[config.mk]
export PLATFORM = asap7
export DESIGN_NAME = lm07_sample_ctrl
export DESIGN_NICKNAME = d
export VERILOG_FILES = /design/src/rtl/lm07_pkg.sv /design/src/rtl/lm07_sck_div.sv /design/src/rtl/lm07_sample_ctrl.sv
export SDC_FILE = /design/constraint.sdc
export NUM_CORES = 1
export LEC_CHECK = 0
export BUFFER_PORTS_ARGS = -buffer_cell BUFx2_ASAP7_75t_R
export CORE_MARGIN = 2
export CORE_UTILIZATION = 40
export CORNER = TC
export DETAILED_ROUTE_END_ITERATION = 10
export HOLD_SLACK_MARGIN = 3.0
export PLACE_DENSITY = 0.69
export REMOVE_ABC_BUFFERS = 1
export SYNTH_ARGS = -nofsm -noshare
export SYNTH_HDL_FRONTEND = slang
export SYNTH_SLANG_ARGS = --single-unit
[constraint.sdc]
# times in ps, capacitances in fF
create_clock -name clk -period 838 [get_ports clk]
set_clock_uncertainty 5 [all_clocks]
set_input_delay 41.9 -clock clk [delete_from_list [all_inputs] [get_ports clk]]
set_output_delay 41.9 -clock clk [all_outputs]
set_load 10 [all_outputs]
[src/rtl/lm07_pkg.sv]
// ---------------------------------------------------------------------------
// lm07_pkg
// Shared types and constants for the LM07/LM70 SPI read sequencer.
//   lm07_state_e  : sequencer FSM states
//   FRAME_BITS    : bits per sensor frame, read MSB-first
//   TEMP_INT_*    : slice of the raw frame that holds integer degC
//   TAIL_MASK     : value the frame tail must carry on a good read
// ---------------------------------------------------------------------------
package lm07_pkg;

    typedef enum logic [2:0] {
        ST_IDLE,
        ST_SETUP,
        ST_SHIFT,
        ST_HOLD,
        ST_GAP
    } lm07_state_e;

    localparam int FRAME_BITS   = 16;
    localparam int BIT_CNT_W    = $clog2(FRAME_BITS);
    localparam int TEMP_INT_MSB = 15;
    localparam int TEMP_INT_LSB = 7;
    localparam int TAIL_BITS    = 5;
    localparam logic [TAIL_BITS-1:0] TAIL_MASK = 5'b11111;

endpackage

[src/rtl/lm07_sck_div.sv]
// ---------------------------------------------------------------------------
// lm07_sck_div
// Half-period timer for the sensor serial clock. A down-counter runs
// CLK_DIV-1..0 and reloads itself, so every phase lasts CLK_DIV cycles.
//   clk        in   system clock
//   rst_n      in   asynchronous reset, active low
//   restart    in   realign the phase to the current cycle (frame start)
//   sck_level  in   current sck level, used to qualify the sample strobe
//   phase_end  out  last cycle of the current half-period
//   sample_en  out  last cycle of a high half-period (sio capture point)
// ---------------------------------------------------------------------------
module lm07_sck_div #(
    parameter int CLK_DIV = 2
) (
    input  logic clk,
    input  logic rst_n,
    input  logic restart,
    input  logic sck_level,
    output logic phase_end,
    output logic sample_en
);

    localparam int CW = (CLK_DIV > 1) ? $clog2(CLK_DIV) : 1;
    localparam logic [CW-1:0] LOAD = CW'(CLK_DIV - 1);

    logic [CW-1:0] cnt;

    always_ff @(posedge clk or negedge rst_n) begin
        if (!rst_n) begin
            cnt <= LOAD;
        end else if (restart || cnt == '0) begin
            cnt <= LOAD;
        end else begin
            cnt <= cnt - CW'(1);
        end
    end

    assign phase_end = (cnt == '0);
    // The sensor moves sio on the sck fall, so the end of the high phase
    // is the most settled point to capture it.
    assign sample_en = phase_end & sck_level;

endmodule

[src/rtl/lm07_sample_ctrl.sv]
// ---------------------------------------------------------------------------
// lm07_sample_ctrl
// SPI read sequencer for an LM07/LM70-family temperature sensor. Runs
// one-shot or periodic conversions, reads a 16-bit frame MSB-first, checks
// the tail, converts to integer degC and drives a hysteretic alarm.
//   clk         in   system clock
//   rst_n       in   asynchronous reset, active low
//   en          in   continuous sampling enable (level)
//   trig        in   one-shot request (1-cycle pulse)
//   sio         in   sensor serial data
//   cs_n        out  sensor chip select, active low
//   sck         out  serial clock, idles low
//   busy        out  high from cs_n fall until data_valid
//   data_valid  out  1-cycle frame-complete pulse
//   frame_err   out  1-cycle pulse with data_valid on a bad tail
//   temp_raw    out  last raw frame
//   temp_c      out  signed degC of the last good frame
//   alarm       out  over-temperature flag
//
// state    | meaning
// ---------+--------------------------------------------------------------
// ST_IDLE  | cs_n high, waiting for trig, pending or a periodic slot
// ST_SETUP | cs_n low, sck low for one half-period before the first bit
// ST_SHIFT | 16 sck periods; sio captured at the end of each high phase
// ST_HOLD  | sck low for one half-period, then cs_n released
// ST_GAP   | cs_n high; results published on the first cycle
// ---------------------------------------------------------------------------
module lm07_sample_ctrl
    import lm07_pkg::*;
#(
    parameter int               CLK_DIV       = 2,
    parameter int               SAMPLE_PERIOD = 1000,
    parameter logic signed [8:0] T_HIGH       = 9'sd40,
    parameter logic signed [8:0] T_LOW        = 9'sd35
) (
    input  logic                   clk,
    input  logic                   rst_n,
    input  logic                   en,
    input  logic                   trig,
    input  logic                   sio,
    output logic                   cs_n,
    output logic                   sck,
    output logic                   busy,
    output logic                   data_valid,
    output logic                   frame_err,
    output logic [FRAME_BITS-1:0]  temp_raw,
    output logic signed [8:0]      temp_c,
    output logic                   alarm
);

    localparam int PW = (SAMPLE_PERIOD > 2) ? $clog2(SAMPLE_PERIOD) : 1;
    localparam int GW = (CLK_DIV > 1) ? $clog2(2 * CLK_DIV) : 1;
    localparam logic [PW-1:0] PERIOD_LOAD = PW'(SAMPLE_PERIOD - 1);
    // cs_n stays high for GAP plus the IDLE cycle, so GAP itself is one
    // cycle short of the 2*CLK_DIV minimum.
    localparam logic [GW-1:0] GAP_LOAD    = GW'(2 * CLK_DIV - 2);

    lm07_state_e           state;
    logic [BIT_CNT_W-1:0]  bit_cnt;
    logic [FRAME_BITS-1:0] shift_reg;
    logic [PW-1:0]         period_cnt;
    logic [GW-1:0]         gap_cnt;
    logic                  pending;
    logic                  start;
    logic                  phase_end;
    logic                  sample_en;
    logic signed [8:0]     new_temp;
    logic                  tail_ok;

    assign start    = (state == ST_IDLE) && (trig || pending || (en && period_cnt == '0));
    assign new_temp = shift_reg[TEMP_INT_MSB:TEMP_INT_LSB];
    assign tail_ok  = (shift_reg[TAIL_BITS-1:0] == TAIL_MASK);

    lm07_sck_div #(
        .CLK_DIV (CLK_DIV)
    ) u_sck_div (
        .clk       (clk),
        .rst_n     (rst_n),
        .restart   (start),
        .sck_level (sck),
        .phase_end (phase_end),
        .sample_en (sample_en)
    );

    // Period timer: reloads on every start so periodic frames are spaced
    // from the last start of any kind. Held at zero while en is low so a
    // rising en starts a frame on the next IDLE cycle.
    always_ff @(posedge clk or negedge rst_n) begin
        if (!rst_n) begin
            period_cnt <= '0;
        end else if (start) begin
            period_cnt <= PERIOD_LOAD;
        end else if (!en) begin
            period_cnt <= '0;
        end else if (period_cnt != '0) begin
            period_cnt <= period_cnt - PW'(1);
        end
    end

    // A trig that coincides with a start is consumed by that start, so it
    // never leaves a pending frame behind.
    always_ff @(posedge clk or negedge rst_n) begin
        if (!rst_n) begin
            pending <= 1'b0;
        end else if (start) begin
            pending <= 1'b0;
        end else if (trig) begin
            pending <= 1'b1;
        end
    end

    always_ff @(posedge clk or negedge rst_n) begin
        if (!rst_n) begin
            state      <= ST_IDLE;
            cs_n       <= 1'b1;
            sck        <= 1'b0;
            busy       <= 1'b0;
            data_valid <= 1'b0;
            frame_err  <= 1'b0;
            temp_raw   <= '0;
            temp_c     <= '0;
            alarm      <= 1'b0;
            bit_cnt    <= '0;
            shift_reg  <= '0;
            gap_cnt    <= '0;
        end else begin
            data_valid <= 1'b0;
            frame_err  <= 1'b0;
            case (state)
                ST_IDLE: begin
                    if (start) begin
                        cs_n    <= 1'b0;
                        busy    <= 1'b1;
                        bit_cnt <= '0;
                        state   <= ST_SETUP;
                    end
                end
                ST_SETUP: begin
                    if (phase_end) begin
                        sck   <= 1'b1;
                        state <= ST_SHIFT;
                    end
                end
                ST_SHIFT: begin
                    if (sample_en) begin
                        shift_reg <= {shift_reg[FRAME_BITS-2:0], sio};
                        sck       <= 1'b0;
                    end else if (phase_end) begin
                        if (bit_cnt == BIT_CNT_W'(FRAME_BITS - 1)) begin
                            state <= ST_HOLD;
                        end else begin
                            bit_cnt <= bit_cnt + BIT_CNT_W'(1);
                            sck     <= 1'b1;
                        end
                    end
                end
                ST_HOLD: begin
                    if (phase_end) begin
                        cs_n    <= 1'b1;
                        gap_cnt <= GAP_LOAD;
                        state   <= ST_GAP;
                    end
                end
                ST_GAP: begin
                    if (gap_cnt == GAP_LOAD) begin
                        data_valid <= 1'b1;
                        busy       <= 1'b0;
                        temp_raw   <= shift_reg;
                        if (tail_ok) begin
                            temp_c <= new_temp;
                            if (new_temp >= T_HIGH) begin
                                alarm <= 1'b1;
                            end else if (new_temp < T_LOW) begin
                                alarm <= 1'b0;
                            end
                        end else begin
                            frame_err <= 1'b1;
                        end
                    end
                    if (gap_cnt == '0) begin
                        state <= ST_IDLE;
                    end else begin
                        gap_cnt <= gap_cnt - GW'(1);
                    end
                end
                default: begin
                    state <= ST_IDLE;
                    cs_n  <= 1'b1;
                    sck   <= 1'b0;
                end
            endcase
        end
    end

endmodule

# Word level (Yosys, flattened, before mapping)
# Cells that the tools add are included.
dict set report totals {
  inputBits 5
  output_inout_bits 31
  elab_cells 110
  regBits 68
}
dict set report op_classes {
  eq_ne 20
  mux 39
  n_lt_le_gt_ge 2
  bitwise_logic 4
  add_sub_neg 4
  n_reduce_logical 26
}
# cell n
set op_table {}
lappend op_table {{$mux W10} 3}
lappend op_table {{$mux W3} 7}
lappend op_table {{$ne A2 B2 Y1 const B} 9}
lappend op_table {{$mux W1} 17}
lappend op_table {{$mux W4} 4}
lappend op_table {{$pmux W3 S5} 1}
lappend op_table {{$reduce_and A3 Y1} 4}
lappend op_table {{$logic_not A10 Y1} 1}
lappend op_table {{$reduce_bool A10 Y1} 1}
lappend op_table {{$reduce_bool A2 Y1} 5}
lappend op_table {{$sub A10 B1 Y10 const B} 1}
lappend op_table {{$ge A9 B7 Y1 const B} 1}
lappend op_table {{$lt A9 B7 Y1 const B} 1}
lappend op_table {{$pmux W4 S2} 1}
lappend op_table {{$reduce_and A4 Y1} 2}
lappend op_table {{$reduce_and A7 Y1} 1}
lappend op_table {{$eq A3 B2 Y1 const B} 2}
lappend op_table {{$ne A3 B3 Y1 const B} 2}
lappend op_table {{$pmux W1 S3} 2}
lappend op_table {{$reduce_or A3 Y1} 2}
lappend op_table {{$eq A5 B5 Y1 const B} 1}
lappend op_table {{$reduce_and A5 Y1} 1}
lappend op_table {{$add A4 B1 Y4 const B} 1}
lappend op_table {{$eq A4 B4 Y1 const B} 1}
lappend op_table {{other kinds (17)} 24}

# Longest topological paths before layout
# Gate-level depths: netlist of the first run.
dict set report logic_depth {
  depth_word 6
  mapped_depth 8
  depth_no_buf 5
}

# By module
# A second synthesis of the first run with hierarchy kept.
dict set report hier_totals {
  hier_cells 320
  hier_area_um2 48.231
}
# mod cells_each n_inst seq_area_each_um2 area_each_um2
set by_module_without_submodules {}
lappend by_module_without_submodules {lm07_sample_ctrl 316 1 25.398 47.633}
lappend by_module_without_submodules {lm07_sck_div 4 1 0.379 0.598}

# Worst setup path before layout of the first run
# Ideal clock, no wire load.
dict set report synth_path {
  path_kind {register to register}
  start {register bit_cnt[0] (netlist name)}
  end {register gap_cnt[1]}
  path_stages_with_launch 6
  required_time_ps 804.6
  path_buffers 0
  setup_ps 28.4
  arrival_time_ps 261.5
  setup_slack_ps 543.1
  synth_period_minus_slack_ps 294.9
  path_cell_list {DFFASRHQNx1 > OR4x1 > AND4x1 > OR5x1 > OR4x2 > OAI21x1}
}
# element line_no
set synth_lines {}
lappend synth_lines {{end signal, assigned} lm07_sample_ctrl.sv:183} ;# gap_cnt <= gap_cnt - GW'(1);
lappend synth_lines {{end, declared} lm07_sample_ctrl.sv:62} ;# logic [GW-1:0] gap_cnt;

# Worst setup path in the final report of the first run
dict set report layout_path {
  start {register state[0]}
  end {register temp_raw[1]}
}
dict set report layout_via {
  elab_chain_len 2
}
# element line_no
set layout_rtl {}
lappend layout_rtl {{start, declared} lm07_sample_ctrl.sv:58} ;# lm07_state_e state;
lappend layout_rtl {{start signal, assigned} lm07_sample_ctrl.sv:114} ;# state <= ST_IDLE;
lappend layout_rtl {{start signal, assigned} lm07_sample_ctrl.sv:135} ;# state <= ST_SETUP;
lappend layout_rtl {{start signal, assigned} lm07_sample_ctrl.sv:141} ;# state <= ST_SHIFT;
lappend layout_rtl {{$eq A3 B3 Y1} lm07_sample_ctrl.sv:129} ;# case (state)
lappend layout_rtl {{$reduce_and A2 Y1 (no line)} --}
lappend layout_rtl {{end signal, assigned} lm07_sample_ctrl.sv:168} ;# temp_raw <= shift_reg;
lappend layout_rtl {{end, declared} lm07_sample_ctrl.sv:46} ;# output logic [FRAME_BITS-1:0] temp_raw,
# Every way passes these cells.
# A chain may end at the register's enable or synchronous reset.

==> results.json, run 1 <==
{
  "post_drt_via_cell_ratio": 6.06,
  "fin_ws_ps": 494,
  "drtIter0Drc": 36,
  "ir_worst_vdd_mv": 1.32,
  "cts_setup_buffers": 0,
  "syn-cell-area_um2": 47.8,
  "grt_pass1_wl_mm": 1.35,
  "antenna_left": 0,
  "ys_seq_elements": 68,
  "crit_start": "state[0]",
  "die_h_um": 14.9,
  "gp_congestion": 0.529,
  "cts_made_buffers": 9,
  "place_ws_ps": 498,
  "syn_to_final_growth_pct": 18.5,
  "worstMarginPinSlew_ps": 153,
  "setup_violations": 0,
  "setup-tns-final_ps": 0,
  "critPathRequiredTime_ps": 879,
  "max_freq_mhz": 2910,
  "synthSimpleGateAreaFrac_pct": 19.8,
  "hold_ws_ps": 3.76,
  "combPwrFrac_pct": 19.1,
  "crit_buf_inv": 1,
  "clkTransAtPathRegs_ps": 23,
  "critPathMaxFanout": 34,
  "die_w_um": 14.9,
  "r2r_start": "state[0]",
  "cts.sinks": 68,
  "switching_share_pct": 32.3,
  "h-tree-depth": 3,
  "portBuffers": 35,
  "worst-path-stages": 5,
  "internal_power_uw": 123,
  "wl_per_cell_um": 1.61,
  "critical_path_class": "reg2reg",
  "finalHoldViolCount": 0,
  "dpl.hpwl_um": 574,
  "crit_family": "simple AND/OR/NAND/NOR gates",
  "crit_path_top_delay_cell": "DFFASRHQNx1",
  "seq_area_frac_synth_pct": 53.9,
  "cp.arrival_ps": 385,
  "synth_fa_ha_area_share_pct": 0,
  "period_share_pct": 41.0,
  "r2r-end": "temp_raw[1]",
  "seqPwrFrac_pct": 41.5,
  "p_switching_uw": 58.4,
  "r2r_slack_ps": 494,
  "io-pin-count": 36,
  "first_pass_iters": 2,
  "p_clk_share_pct": 39.4,
  "worst_r2r_path_depth": 5,
  "wirelength_um": 803,
  "drv_slew": 0,
  "rsz0062_at_grt": "false",
  "cts_tree": "built",
  "synth.yosys.warnings": 1,
  "grt_max_degree": 41,
  "grt_pass1_vias": 2799,
  "clk_root_buffer_cell": "BUFx4",
  "max-cap-violations": 0,
  "grt.total_usage_pct": 4.52,
  "antenna_cells": 0,
  "final_util_pct": 49.6,
  "leakagePower_nw": 43.6,
  "syn-instance-count": 311,
  "final_nets": 420,
  "synth_comb_area_leader": "simple AND/OR/NAND/NOR gates",
  "drc": 0,
  "hold_path_class": "in2async",
  "max_stage_delay_ps": 110,
  "synth_compound_area_share_pct": 18.1,
  "drive_above_1_share_pct": 30.7,
  "crit_chain": "NAND2x2 -> OR4x1 -> INVx3 -> NAND2x1 -> OA21x2",
  "grt-ovfl-total": 0,
  "powerDensity_nw_per_um2": 3190,
  "num_rows": 39,
  "status": "completed",
  "synth-xor-area-share_pct": 1.34,
  "slew-limit-headroom_pct": 52.1,
  "cp-endpoint": "temp_raw[1]",
  "clk_latency_ps": 63,
  "syn_area_per_cell_um2": 0.154,
  "start_kind": "flip-flop",
  "fin_crit_ps": 344,
  "dieArea_um2": 223,
  "core_area_um2": 114,
  "initial_core_util_pct": 41.8,
  "num_vias": 3017,
  "crit_path_end_kind": "flip-flop",
  "yosysUniqueCellTypes": 35,
  "ctsLongestPathBuffers": 2
}
-- routing by layer --
layer | vias to the layer above | wire, µm | track usage [%]
M5 | 0 | 28 | 2.03
M4 | 29 | 45 | 1.25
M3 | 115 | 390 | 8.38
M2 | 1702 | 339 | 10.6
M6 | 0 | 0 | 0
M1 | 1171 | - | -
M7 | - | 0 | 0
-- worst register-to-register path: stages, from the launching register on --
cell         delay [ps]
DFFASRHQNx1         110
NAND2x2              46
OR4x1                52
INVx3                56
NAND2x1              32
OA21x2               25
-- synth_stat cells --
master       number  area share [%]
TIEHIx1           1           0.091
OAI22x1           1            0.30
OAI21x1           3            0.73
OR3x1             6             1.1
OA21x2           31             6.6
INVx3             2            0.30
AOI21x1          15             3.7
AND4x1            3            0.64
OR2x2             1            0.18
OR4x2             1            0.24
NAND2x2           2            0.61
BUFx3             3            0.55
NAND3x1           1            0.34
NAND2x1          32             5.9
AND5x1            2            0.49
AOI211x1          3             1.1
INVx2             1            0.12
AO32x1            2            0.49
OA22x2            1            0.30
NOR2x2            1            0.30
AND3x1           13             2.4
INVx1            43             3.9
AND2x2           22             4.0
OR5x1             2            0.49
OR4x1             6             1.3
BUFx6f            1            0.30
DFFASRHQNx1      68              54
NOR3x1            1            0.34
AO221x1           3            0.91
AO21x1           14             2.6
NOR2x1            5            0.91
BUFx2            10             1.5
XNOR2x2           4             1.3
OA211x2           6             1.5
AND5x2            1            0.61
-- timing repair --
action / CTS / global route
setup endpoints to repair: 0 / 0
resized for setup: 0 / 0
hold buffers: 4 / 0
endpoints found under the hold margin: 30 / 0
-- cells in the final DEF (no fill, tap or decap), types with 9 or more instances in the layout --
cell         instances
AND2x2              22
DFFASRHQNx1         68
TIEHIx1             68
AOI21x1             15
OA21x2              31
NAND2x1             32
BUFx4                9
AO21x1              14
BUFx2               39
AND3x1              13
INVx1               43
-- metrics by stage --
stage / instances / instance area (µm²) / power [mW]
global placement: 478 / 54.5 / 0.110
CTS: 498 / 56.7 / 0.182
global route: 498 / 56.7 / 0.187
finish: 498 / 56.7 / 0.181
floorplan: 364 / 49.6 / 0.106
detailed placement: 478 / 54.5 / 0.111
-- area by class of cell --
| class | count | area, µm² |
|---|---|---|
| Fill cell | 615 | 57.6 |
| Sequential cell | 68 | 25.8 |
| Multi-Input combinational cell | 182 | 18.8 |
| Tie cell | 68 | 2.97 |
| Timing Repair Buffer | 40 | 2.93 |
| Tap cell | 78 | 2.27 |
| Inverter | 46 | 2.08 |
| Clock buffer | 12 | 1.47 |
| Clock inverter | 4 | 0.365 |
-- power by group through the flow --
stage,Clock (mW),Sequential (mW),Combinational [mW]
2_1_floorplan,0,0.0764,0.0298
3_3_place_gp,0,0.0770,0.0335
3_5_place_dp,0,0.0771,0.0341
4_1_cts,0.0722,0.0751,0.0345
5_1_grt,0.0753,0.0755,0.0365
6_report,0.0713,0.0751,0.0346
-- how the worst min path moves through the flow --
stage              endpoint  cells past startpoint
2_1_floorplan          cs_n                      0
5_1_grt         temp_raw[5]                      2
3_3_place_gp   shift_reg[5]                      1
4_1_cts         temp_raw[5]                      2
6_report        temp_raw[5]                      2
3_5_place_dp   shift_reg[5]                      1
-- kinds of logic (layout without fill, tap and decap cells) --
| group | count (synthesis) | after routing |
|---|---|---|
| xor gates and xnor gates | 4 | 4 |
| DFF | 68 | 68 |
| buffers and inverters | 60 | 102 |
| and+or+nand+nor | 99 | 99 |
| AOI/OAI and AO/OA | 79 | 79 |
| other | 1 | 68 |
Power figures use the tool's default switching activity.
==> inputs of run 2 (changes only) <==
==> constraint.sdc (replaced) <==
# times in ps, capacitances in fF
create_clock -name clk -period 320 [get_ports clk]
set_clock_uncertainty 5 [all_clocks]
set_input_delay 16 -clock clk [delete_from_list [all_inputs] [get_ports clk]]
set_output_delay 16 -clock clk [all_outputs]
set_load 10 [all_outputs]
==> run 2 against run 1 <==
  * Core utilization rose by 1.4 points
  * Largest power group unchanged
  * Die area did not move
  * Critical endpoint is now alarm
  * Sequential share of layout area decreased by 1.2 points
  * Global-route usage is 0.36 points higher
  * Count of clock-buffer cells in the layout is the same
  * Sequential power rose to 2.6 times the previous value
  * Combinational power increased to 2.7 times the previous value
  * Routed wire length rose by 8.8%
  * Largest cell class unchanged
  * Total power grew to 2.6 times the previous value
  * Via count grew 5.2%
==> results.json, run 2 (same netlist as run 1, synthesis figures left out) <==
{
  "hold_ws_ps": 8.20,
  "wl_per_cell_um": 1.69,
  "ir_worst_vdd_mv": 3.64,
  "crit_path_end_kind": "flip-flop",
  "route.m3.wl_um": 433,
  "num_vias": 3174,
  "h-tree-depth": 3,
  "worstMarginPinSlew_ps": 105,
  "r2r_slack_ps": 16,
  "wl_m2_um": 348,
  "critPathRequiredTime_ps": 359,
  "slew-limit-headroom_pct": 67.1,
  "clk_latency_ps": 63,
  "p_total_uw": 463,
  "combPwrFrac_pct": 20.2,
  "dieArea_um2": 223,
  "grt.total_usage_pct": 4.88,
  "drv_slew": 0,
  "placed_cell_area_um2": 55.6,
  "hp-start": "trig",
  "critPathMaxFanout": 19,
  "cts_made_buffers": 9,
  "finalHoldViolCount": 0,
  "max_freq_mhz": 3280,
  "hold_path_class": "in2reg",
  "fin_ws_ps": 15.5,
  "cp.arrival_ps": 344,
  "powerDensity_nw_per_um2": 7940,
  "fin_cells": 518,
  "place_ws_ps": 19.0,
  "status": "completed",
  "post_drt_via_cell_ratio": 6.13,
  "wirelength_um": 874,
  "p_switching_uw": 147,
  "final_nets": 441,
  "p_clk_share_pct": 37.3,
  "grt_pass1_wl_mm": 1.43,
  "seqPwrFrac_pct": 42.5,
  "num_rows": 39,
  "critical_path_class": "reg2reg",
  "dr_wl_m4_um": 63,
  "worstHoldPathCells": 4,
  "placed_cells": 490,
  "syn_to_final_growth_pct": 21.7,
  "leakagePower_nw": 46.4,
  "grt_pass1_vias": 2901,
  "cts_tree": "built",
  "clkTransAtPathRegs_ps": 23,
  "portBuffers": 35,
  "rsz0062_at_grt": "false",
  "gp_congestion": 0.552,
  "final_cell_mix": "68 x DFFASRHQNx1, 68 x TIEHIx1, 49 x BUFx2",
  "grt_max_degree": 35,
  "switching_share_pct": 31.8,
  "first_pass_iters": 4,
  "final_util_pct": 50.9,
  "final_area_um2": 58.2,
  "min_to": "pending",
  "ctsLongestPathBuffers": 2,
  "max-cap-violations": 0,
  "drtIter0Drc": 129,
  "dpl.hpwl_um": 625,
  "grt-ovfl-total": 0,
  "io-pin-count": 36,
  "r2r-end": "alarm",
  "start_kind": "flip-flop",
  "setup-tns-final_ps": 0,
  "antenna_left": 0,
  "die_w_um": 14.9,
  "cts.repair.resized": 0,
  "drc": 0,
  "core_area_um2": 114,
  "drive_above_1_share_pct": 33.9,
  "period_share_pct": 95.1,
  "internal_power_uw": 315,
  "antenna_cells": 0,
  "r2r_start": "state[1]",
  "worst_r2r_path_depth": 5,
  "clk_root_buffer_cell": "BUFx4",
  "die_h_um": 14.9,
  "cts.sinks": 68,
  "initial_core_util_pct": 41.8,
  "fin_crit_ps": 304,
  "setup_violations": 0
}
## run 2: cell count changes in the layout (fill, tap and decap cells not counted), moves of 2 or more
cell,previous run,this run
BUFx2,39,49
BUFx8,2,0
INVx5,2,0
BUFx3,1,12
## run 2: critical path, cell delays in order (launching register included)
cell	delay, ps
DFFASRHQNx1	90
NAND2x2	32
OR4x1	49
NOR2x2	53
NAND2x1	26
AO32x1	29
## run 2: metal layers
layer / vias to the layer above / track usage [%] / share of wire, %
M1: 1212 / - / -
M2: 1789 / 11.3 / 40
M3: 136 / 9.26 / 50
M4: 37 / 1.46 / 7.2
M5: 0 / 1.92 / 3.2
M6: 0 / 0 / 0
M7: - / 0 / 0
## run 2: how the worst max path moves through the flow
| stage | start | end | slack [ps] | depth (start not counted) |
|---|---|---|---|---|
| final | state[1] | alarm | 16 | 5 |
| after global routing | state[1] | alarm | 4 | 5 |
| after CTS | state[1] | alarm | 16 | 5 |
| after detailed placement | state[1] | alarm | 19 | 5 |
| after global placement | state[1] | alarm | 23 | 5 |
| after floorplan | state[1] | gap_cnt[1] | -1 | 5 |
## run 2: area by class of cell
cell class | instances | area, µm²
fill | 597 | 56.1
timing repair buffer | 61 | 4.69
clock buffer | 12 | 1.40
sequential | 68 | 25.8
multi-input combinational | 182 | 18.8
inverter | 46 | 2.08
tap | 78 | 2.27
clock inverter | 3 | 0.233
tie | 68 | 2.97
## run 2: power groups by stage
stage,Combinational [mW],Clock [mW],Sequential [mW]
after global routing,0.0981,0.185,0.198
after CTS,0.0928,0.175,0.197
final,0.0934,0.172,0.197
after floorplan,0.0779,0,0.200
after detailed placement,0.0899,0,0.202
after global placement,0.0891,0,0.201
## run 2: repair_timing
item,4_1_cts,5_1_grt
hold buffers,12,1
setup buffers,0,0
endpoints found under the hold margin,33,1
==> inputs of run 3 (changes only) <==
--- a/config.mk
+++ b/config.mk
@@ -13,6 +13,9 @@
 export HOLD_SLACK_MARGIN = 3.0
 export PLACE_DENSITY = 0.69
 export REMOVE_ABC_BUFFERS = 1
+export SLEW_MARGIN = 10
 export SYNTH_ARGS = -nofsm -noshare
 export SYNTH_HDL_FRONTEND = slang
+export SYNTH_HIERARCHICAL = 1
+export SYNTH_MINIMUM_KEEP_SIZE = 0
 export SYNTH_SLANG_ARGS = --single-unit
==> run 3 against run 2 <==
  * Count of clock-buffer cells in the layout decreased by 1
  * Maximum frequency increased by 7.7%
  * Clock power about the same
  * Total power increased to 2.8 times the previous value
  * First-iteration DRC count decreased by 1.6%
  * Worst setup slack improved by 22 ps
  * Via count increased by 0.47%
  * Non-clock buffer count decreased by 3
  * Final cell count increased by 1.7%
  * Highest routed layer unchanged
==> results.json, run 3 <==
{
  "status": "completed",
  "synthSimpleGateAreaFrac_pct": 18.1,
  "drv_slew": 0,
  "portBuffers": 35,
  "route.m3.wl_um": 416,
  "placed_cell_area_um2": 55.9,
  "synth_top_flop_cell": "DFFASRHQNx1",
  "yosysUniqueCellTypes": 37,
  "slew-limit-headroom_pct": 74.2,
  "final_nets": 447,
  "die_w_um": 15.0,
  "p_total_mw": 1.28,
  "synth-xor-area-share_pct": 0.998,
  "wl_per_cell_um": 1.57,
  "dpl.hpwl_um": 606,
  "wl_m2_um": 341,
  "powerDensity_nw_per_um2": 21900,
  "final_area_um2": 58.3,
  "cts.sinks": 68,
  "rsz0062_at_grt": "false",
  "syn-cell-area_um2": 48.2,
  "setup_violations": 0,
  "ys_seq_elements": 68,
  "crit_path_end_kind": "flip-flop",
  "fin_cells": 527,
  "switching_share_pct": 45.0,
  "drive_above_1_share_pct": 30.4,
  "p_switching_uw": 574,
  "clk_latency_ps": 62,
  "finalHoldViolCount": 0,
  "ir_worst_vdd_mv": 9.14,
  "post_drt_via_cell_ratio": 6.05,
  "drc": 0,
  "r2r_slack_ps": 37,
  "core_area_um2": 118,
  "period_share_pct": 88.3,
  "dr_wl_m4_um": 52,
  "grt_pass1_vias": 2844,
  "num-fill-cells": 618,
  "grt_pass1_wl_mm": 1.37,
  "syn_to_final_growth_pct": 21.0,
  "ctsLongestPathBuffers": 2,
  "drtIter0Drc": 127,
  "ys_top_cells_by_count": "68 x DFFASRHQNx1, 47 x INVx1, 36 x NAND2x1",
  "p_clk_share_pct": 13.2,
  "gp_congestion": 0.538,
  "synth_compound_area_share_pct": 20.3,
  "grt_max_degree": 33,
  "cp.arrival_ps": 325,
  "wirelength_um": 828,
  "antenna_left": 0,
  "num_rows": 40,
  "num_vias": 3189,
  "cts_made_buffers": 9,
  "leakagePower_nw": 38.6,
  "final_util_pct": 49.5,
  "seqPwrFrac_pct": 37.8,
  "synth.yosys.warnings": 33,
  "synth_comb_area_leader": "compound AO/OA/AOI/OAI gates",
  "grt.total_usage_pct": 4.58,
  "critPathMaxFanout": 9,
  "worstMarginPinSlew_ps": 82.6,
  "async_flop_share_pct": 100,
  "hold_path_class": "in2async",
  "critPathRequiredTime_ps": 362,
  "synth_top_area_share_pct": 53.4,
  "final_cell_mix": "68 x DFFASRHQNx1, 68 x TIEHIx1, 47 x INVx1, 47 x BUFx2, 36 x NAND2x1",
  "io-pin-count": 36,
  "first_pass_iters": 4,
  "cts_tree": "built",
  "start_kind": "flip-flop",
  "antenna_cells": 0,
  "max-cap-violations": 0,
  "seq_area_frac_synth_pct": 53.4,
  "synth_area_leaders": "DFFASRHQNx1 53%, OA21x2 6.8%, NAND2x1 6.5%, AOI21x1 5.1%, AND3x1 4.4%",
  "internal_power_uw": 701,
  "synth_most_common_cell": "DFFASRHQNx1",
  "dieArea_um2": 224,
  "yosys.area.top_type": "DFFASRHQNx1",
  "cts.repair.resized": 0,
  "initial_core_util_pct": 40.9,
  "critical_path_class": "reg2reg",
  "die_h_um": 15.0,
  "clk_root_buffer_cell": "BUFx4",
  "clkTransAtPathRegs_ps": 25,
  "syn-instance-count": 320,
  "combPwrFrac_pct": 48.9,
  "placed_cells": 500,
  "h-tree-depth": 3,
  "fin_crit_ps": 283,
  "syn_area_per_cell_um2": 0.151,
  "synth_fa_ha_area_share_pct": 0,
  "max_freq_mhz": 3540,
  "grt-ovfl-total": 0
}
run 3: cell count changes after synthesis, moves of 3 or more:
cell,previous run,this run
AND2x2,22,11
AND3x1,13,24
AOI21x1,15,21
OR4x1,6,1
BUFx2,10,6
INVx1,43,47
NAND2x1,32,36
OAI21x1,3,7
AOI211x1,3,0
OA211x2,6,3
run 3: worst max-delay path: stages (launching register included):
cell	delay [ps]
DFFASRHQNx1	71
AND4x2	50
AND4x2	48
AO21x2	33
NAND2x2	16
INVx4	17
AO221x2	24
run 3: repair_timing:
item / in CTS / in global routing
setup buffers: 0 / 0
hold endpoints to repair: 25 / 0
hold buffers: 11 / 0
run 3: cell type report:
| class | count | area (µm²) | share of cell area (%) |
|---|---|---|---|
| clock buffer | 11 | 1.20 | 2.05 |
| clock inverter | 5 | 0.423 | 0.725 |
| inverter | 49 | 2.20 | 3.77 |
| multi-input combinational | 188 | 19.0 | 32.5 |
| sequential | 68 | 25.8 | 44.2 |
| tap | 80 | 2.33 | 4.00 |
| tie | 68 | 2.97 | 5.10 |
| timing repair buffer | 58 | 4.46 | 7.65 |
run 3: per-layer routing:
metal  track usage, %  part of all wire [%]  vias up
M7                  0                     0        -
M1                  -                     -     1233
M6                  0                     0        0
M2               10.7                    41     1780
M3               8.92                    50      142
M4               1.58                   6.3       34
M5               1.19                   2.2        0
run 3: cell families after synthesis:
| logic type | Yosys count |
|---|---|
| AND/OR/NAND/NOR | 95 |
| AO/OA/AOI/OAI | 90 |
| other | 2 |
| XOR/XNOR | 3 |
| flip-flops | 68 |
| buffers and inverters | 62 |
run 3: stage by stage:
stage,hold WS [ps],setup TNS (ps),setup slack [ps]
2_1_floorplan,-15.7,-2.30,-2.30
3_3_place_gp,27.4,0,45.1
3_5_place_dp,27.9,0,38.7
4_1_cts,4.74,0,38.6
5_1_grt,5.42,0,29.4
6_report,2.16,0,37.4
run 3: path summary, 6_finish.rpt:
| check | depth (start not counted) | startpoint | endpoint |
|---|---|---|---|
| worst min register to register | 1 | bit_cnt[3] | bit_cnt[3] |
| worst min-delay path | 4 | rst_n | temp_raw[14] |
| max in group asynchronous | 4 | rst_n | cs_n |
| min in group clk | 5 | en | period_cnt[0] |
| worst max register to register | 6 | period_cnt[1] | period_cnt[5] |
| worst max-delay path | 6 | period_cnt[1] | period_cnt[5] |
run 3: power groups by stage:
stage	clock, mW	sequential (mW)	combinational, mW
finish	0.169	0.482	0.624
global route	0.180	0.491	0.654
CTS	0.171	0.483	0.628
detailed placement	0	0.490	0.623
global placement	0	0.489	0.617
floorplan	0	0.488	0.501
